### src/rtl/serial_adder_pkg.sv
// ----------------------------------------------------------------------------
// serial_adder_pkg : shared types and defaults for the bit-serial adder
// Revision: 1.0 - initial release
// ----------------------------------------------------------------------------
`default_nettype none

package serial_adder_pkg;

  typedef enum logic [1:0] {
    IDLE = 2'd0,
    RUN  = 2'd1,
    DONE = 2'd2
  } state_t;

  localparam int DEFAULT_WIDTH = 8;

endpackage

`default_nettype wire

### src/rtl/serial_adder_bit_fa.sv
// ----------------------------------------------------------------------------
// bit_fa : combinational one-bit full adder cell
// Revision: 1.0 - initial release
// ----------------------------------------------------------------------------
`default_nettype none

module bit_fa (
  input  logic a,
  input  logic b,
  input  logic cin,
  output logic cout,
  output logic s
);

  assign s    = a ^ b ^ cin;
  assign cout = (a & b) | (cin & (a ^ b));

endmodule

`default_nettype wire

### src/rtl/serial_adder.sv
// ----------------------------------------------------------------------------
// serial_adder : WIDTH-bit LSB-first bit-serial adder with valid/ready I/O.
// Optional signed-overflow output enabled by SERIAL_ADDER_OVF_EN.
// Revision: 1.0 - initial release
// ----------------------------------------------------------------------------
`default_nettype none

module serial_adder
  import serial_adder_pkg::*;
#(
  parameter int WIDTH = DEFAULT_WIDTH
) (
  input  logic             clk,
  input  logic             reset,
  input  logic             in_valid,
  output logic             in_ready,
  input  logic [WIDTH-1:0] a,
  input  logic [WIDTH-1:0] b,
  input  logic             cin,
  output logic             out_valid,
  input  logic             out_ready,
  output logic [WIDTH-1:0] sum,
  output logic             cout,
  output logic             busy
`ifdef SERIAL_ADDER_OVF_EN
  ,
  output logic             ovf
`endif
);

  localparam int              CW     = $clog2(WIDTH);
  localparam logic [1:0]      c_IDLE = IDLE;
  localparam logic [1:0]      c_RUN  = RUN;
  localparam logic [1:0]      c_DONE = DONE;
  localparam logic [CW-1:0]   c_LAST = CW'(WIDTH - 1);

  logic [1:0]       r_state;
  logic [CW-1:0]    r_cnt;
  logic [WIDTH-1:0] r_a;
  logic [WIDTH-1:0] r_b;
  logic [WIDTH-1:0] r_sum;
  logic             r_carry;
  logic             r_cout;
  logic             w_c;
  logic             w_s;

  bit_fa u_fa (
    .a    (r_a[0]),
    .b    (r_b[0]),
    .cin  (r_carry),
    .cout (w_c),
    .s    (w_s)
  );

`ifdef SERIAL_ADDER_OVF_EN
  logic r_ovf;

  // Carry into the MSB is the carry register during the final RUN cycle.
  always_ff @(posedge clk) begin
    if (reset) begin
      r_ovf <= 1'b0;
    end else if (r_state == c_RUN && r_cnt == c_LAST) begin
      r_ovf <= r_carry ^ w_c;
    end
  end

  assign ovf = r_ovf;
`endif

  always_ff @(posedge clk) begin
    if (reset) begin
      r_state <= c_IDLE;
      r_cnt   <= '0;
      r_a     <= '0;
      r_b     <= '0;
      r_sum   <= '0;
      r_carry <= 1'b0;
      r_cout  <= 1'b0;
    end else begin
      case (r_state)
        c_IDLE: begin
          if (in_valid) begin
            r_a     <= a;
            r_b     <= b;
            r_carry <= cin;
            r_cnt   <= '0;
            r_state <= c_RUN;
          end
        end
        c_RUN: begin
          r_a     <= r_a >> 1;
          r_b     <= r_b >> 1;
          r_sum   <= {w_s, r_sum[WIDTH-1:1]};
          r_carry <= w_c;
          if (r_cnt == c_LAST) begin
            r_cout  <= w_c;
            r_state <= c_DONE;
          end else begin
            r_cnt <= r_cnt + CW'(1);
          end
        end
        c_DONE: begin
          if (out_ready) begin
            r_state <= c_IDLE;
          end
        end
        default: r_state <= c_IDLE;
      endcase
    end
  end

  assign in_ready  = (r_state == c_IDLE);
  assign busy      = (r_state == c_RUN);
  assign out_valid = (r_state == c_DONE);
  assign sum       = r_sum;
  assign cout      = r_cout;

endmodule

`default_nettype wire

### config.mk
export PLATFORM = ihp-sg13g2
export DESIGN_NAME = serial_adder
export DESIGN_NICKNAME = d
export VERILOG_FILES = /design/src/rtl/serial_adder_pkg.sv /design/src/rtl/serial_adder_bit_fa.sv /design/src/rtl/serial_adder.sv
export SDC_FILE = /design/constraint.sdc
export NUM_CORES = 1
export LEC_CHECK = 0
export BUFFER_PORTS_ARGS = -buffer_cell sg13g2_buf_1
export CORE_ASPECT_RATIO = 0.9
export CORE_MARGIN = 25
export CORE_UTILIZATION = 35
export CTS_CLUSTER_DIAMETER = 40
export DETAILED_ROUTE_END_ITERATION = 12
export SLEW_MARGIN = 20
export SYNTH_ARGS = -nofsm -noshare
export SYNTH_HDL_FRONTEND = slang
export SYNTH_SLANG_ARGS = --single-unit
### constraint.sdc
create_clock -name clk -period 1.26 [get_ports clk]
set_input_delay 0.126 -clock clk [delete_from_list [all_inputs] [get_ports clk]]
set_output_delay 0.126 -clock clk [all_outputs]
set_load 0.01 [all_outputs]
==> run_results.csv <==
group,metric,value,unit
clock_network,postCtsHoldBufs,0,
floorplan,io_pins,33,
yosys,synthTopCellsByCount,"nand2_1 (33), dfrbpq_1 (31), a21oi_1 (27)",
timing,final-max-slew-violation-count,0,
place,place.gp.congestion,0.490,
power,p_int,1.71,mW
clock_network,cts_buffers,9,
critical_path,worstSetupStartpointType,"register",
place,dp_hpwl,4110,um
worst_hold_path,min_path_cells,3,
routing,vias,1307,
place,pre_cts_ws,0.199,ns
routing,firstDrtPassIters,4,
floorplan,die_x,145,um
power,power_frac_comb,7.6,%
timing,worst_clock_skew,0.00178,ns
floorplan,start_util,36.3,%
yosys,yosysUniqueCellTypes,23,
place,numPortBuffers,32,
yosys,syn_area_per_cell,16.4,sq um
floorplan,dieArea,0.0196,sq mm
critical_path,crit_path_end_kind,"output port",
routing,drtIter0Drc,111,
worst_hold_path,hold_path.class,"primary input to register",
final_layout,areaGrowthSynthToFinish,19.6,%
clock_network,clock_sinks,31,
routing,wl_per_cell,20.7,um
timing,tightest_slew,0.183,ns
clock_network,h-tree-depth,3,
final_layout,drive_above_1_share,5.62,%
timing,post-route-min-period,1.14,ns
yosys,yosys.area.top_type,"dfrbpq_1",
global_route,grt_pass1_vias,1393,
timing,relSlewSlack,92.7,%
worst_hold_path,hp-start,"b[3]",
critical_path,r2r_cells,6,
timing,rsz0062_at_grt,"no",
floorplan,tap_cells,0,
timing,worst_slack,0.116,ns
critical_path,crit_type,"register to output port",
routing,drt_wl_total,5160,um
flow_run,maxCapViolCount,0,
yosys,yosysTopAreaCellShare,53.5,%
power,pwr-share-seq,68.5,%
critical_path,worstPathMaxFanout,8,
power,p_leak,284,nW
clock_network,clk_latency,0.22,ns
timing,post-route-period-util,90.8,%
final_layout,utilization,43.4,%
clock_network,path_clk_slew,0.04,ns
timing,drv_fanout,0,
clock_network,cts-root-buf,"buf_4",
outcome,status,"finished, final reports clean",
floorplan,core-area,0.00782,sq mm
final_layout,nets,271,
yosys,netlist_instances,173,
power,switchingPower,0.349,mW
clock_network,cts_max_path_buffers,2,
final_layout,num_antenna_cells,0,
yosys,dominantRegCellSynth,"dfrbpq_1",
timing,finalHoldViolCount,0,
routing,remaining_drc_errors,0,
floorplan,dieHeight,135,um
global_route,grt_start_max_net_pins,9,
timing,fin_tns_setup,0,ns
power,switching_share,16.9,%
final_layout,nFillCells,501,
global_route,gr-total-overflow,0,
yosys,yosysWarnings,1,
yosys,syn-cell-area,0.00284,sq mm
global_route,grt_use_total,3.91,%
clock_network,cts_tree,"done",
global_route,grt_pass1_wl,8190,um
power,pwr-share-clk,24.0,%
yosys,yosys-top-cells-area,"dfrbpq_1 (53%), a21oi_1 (8.6%), nand2_1 (8.4%)",
critical_path,rr_startpoint,"r_state[1]",
routing,antenna_left,0,
critical_path,worstPathArrival,1.02,ns
timing,setup_viol,0,
routing,vias_per_cell,5.25,
power,power.density,607,mW/mm^2
power,ir_drop,6.20,mV
yosys,synth_most_common_cell,"nand2_1",
timing,clock.fmax,0.874,GHz
yosys,ys_ff_latch,31,
critical_path,cp-startpoint,"r_state[0]",
critical_path,crit_required,1.13,ns
global_route,antenna_found_initial,0,
floorplan,rows,22,
yosys,ys_seq_area_share,53.5,%
## layer usage
layer	track usage, %	wire length, um
Metal2	9.89	2710
Metal5	0	14
Metal4	0	37
Metal3	6.24	2400
## worst paths after layout
path                            slack [ns]      to
worst max-delay path                  0.12    busy
worst min-delay path                  0.08  r_b[3]
worst max register to register        0.17  sum[4]
worst min register to register        0.30  sum[0]
## cells by family (layout without fill, tap and decap cells)
family	count (synthesis)	after routing	share of synthesized area [%]
AOI/OAI and AO/OA	54	54	20.4
and+or+nand+nor	52	52	14.3
DFF	31	31	53.5
buffers and inverters	31	77	9.27
xor gates and xnor gates	2	2	1.02
muxes	2	2	1.28
other	1	31	0.256
## cell type report
type / instances / area [sq um] / share of cell area (%)
clock inverter: 1 / 5.44 / 0.160
sequential: 31 / 1520 / 44.7
multi-input combinational: 110 / 1060 / 31.1
clock buffer: 9 / 131 / 3.85
timing repair buffer: 48 / 352 / 10.4
tie: 31 / 225 / 6.62
inverter: 19 / 109 / 3.21
## critical path: stages, from the launching register on
cell	delay, ns
dfrbpq_1	0.26
nand2b_2	0.10
inv_4	0.05
buf_2	0.12
buf_2	0.14
buf_1	0.11
## layout by cell type, fill, tap and decap left out, drive strengths merged, types with 2 or more instances in the layout
cell type  netlist  layout
a22oi            3       3
a21oi           27      27
mux2             2       2
tiehi            1      31
nor2             7       7
xnor2            2       2
dfrbpq          31      31
nor3             3       3
nand2           33      33
buf             12      57
nor2b            6       6
o21ai            8       8
inv             19      20
a21o             2       2
a221oi          14      14
## through the flow
stage	std cells	hold slack (ns)	total power, mW	area [sq um]
final	249	0.0753	2.06	3400
after global routing	249	0.0571	2.16	3400
after CTS	249	0.0656	2.08	3390
after detailed placement	238	0.295	1.58	3250
after global placement	238	0.288	1.58	3250
after floorplan	203	0.239	1.54	3060
## registers in the layout (all words and copies together) (netlist names)
| register | count |
|---|---|
| r_state | 2 |
| r_a | 8 |
| r_cnt | 3 |
| r_carry | 1 |
| r_b | 8 |
| sum | 8 |
| cout | 1 |
## power by group through the flow
stage               Clock [mW]  Sequential [mW]  Combinational (mW)
finish                   0.495             1.41               0.156
global route             0.559             1.42               0.181
CTS                      0.510             1.41               0.158
detailed placement           0             1.43               0.156
global placement             0             1.43               0.155
floorplan                    0             1.42               0.120
## timing repair
action | CTS | global route
gates resized for setup | 0 | 1
hold endpoints to repair | 0 | 0
endpoints found under the setup margin | 1 | 1
setup buffers | 1 | 0
(Power assumes the default switching activity.)
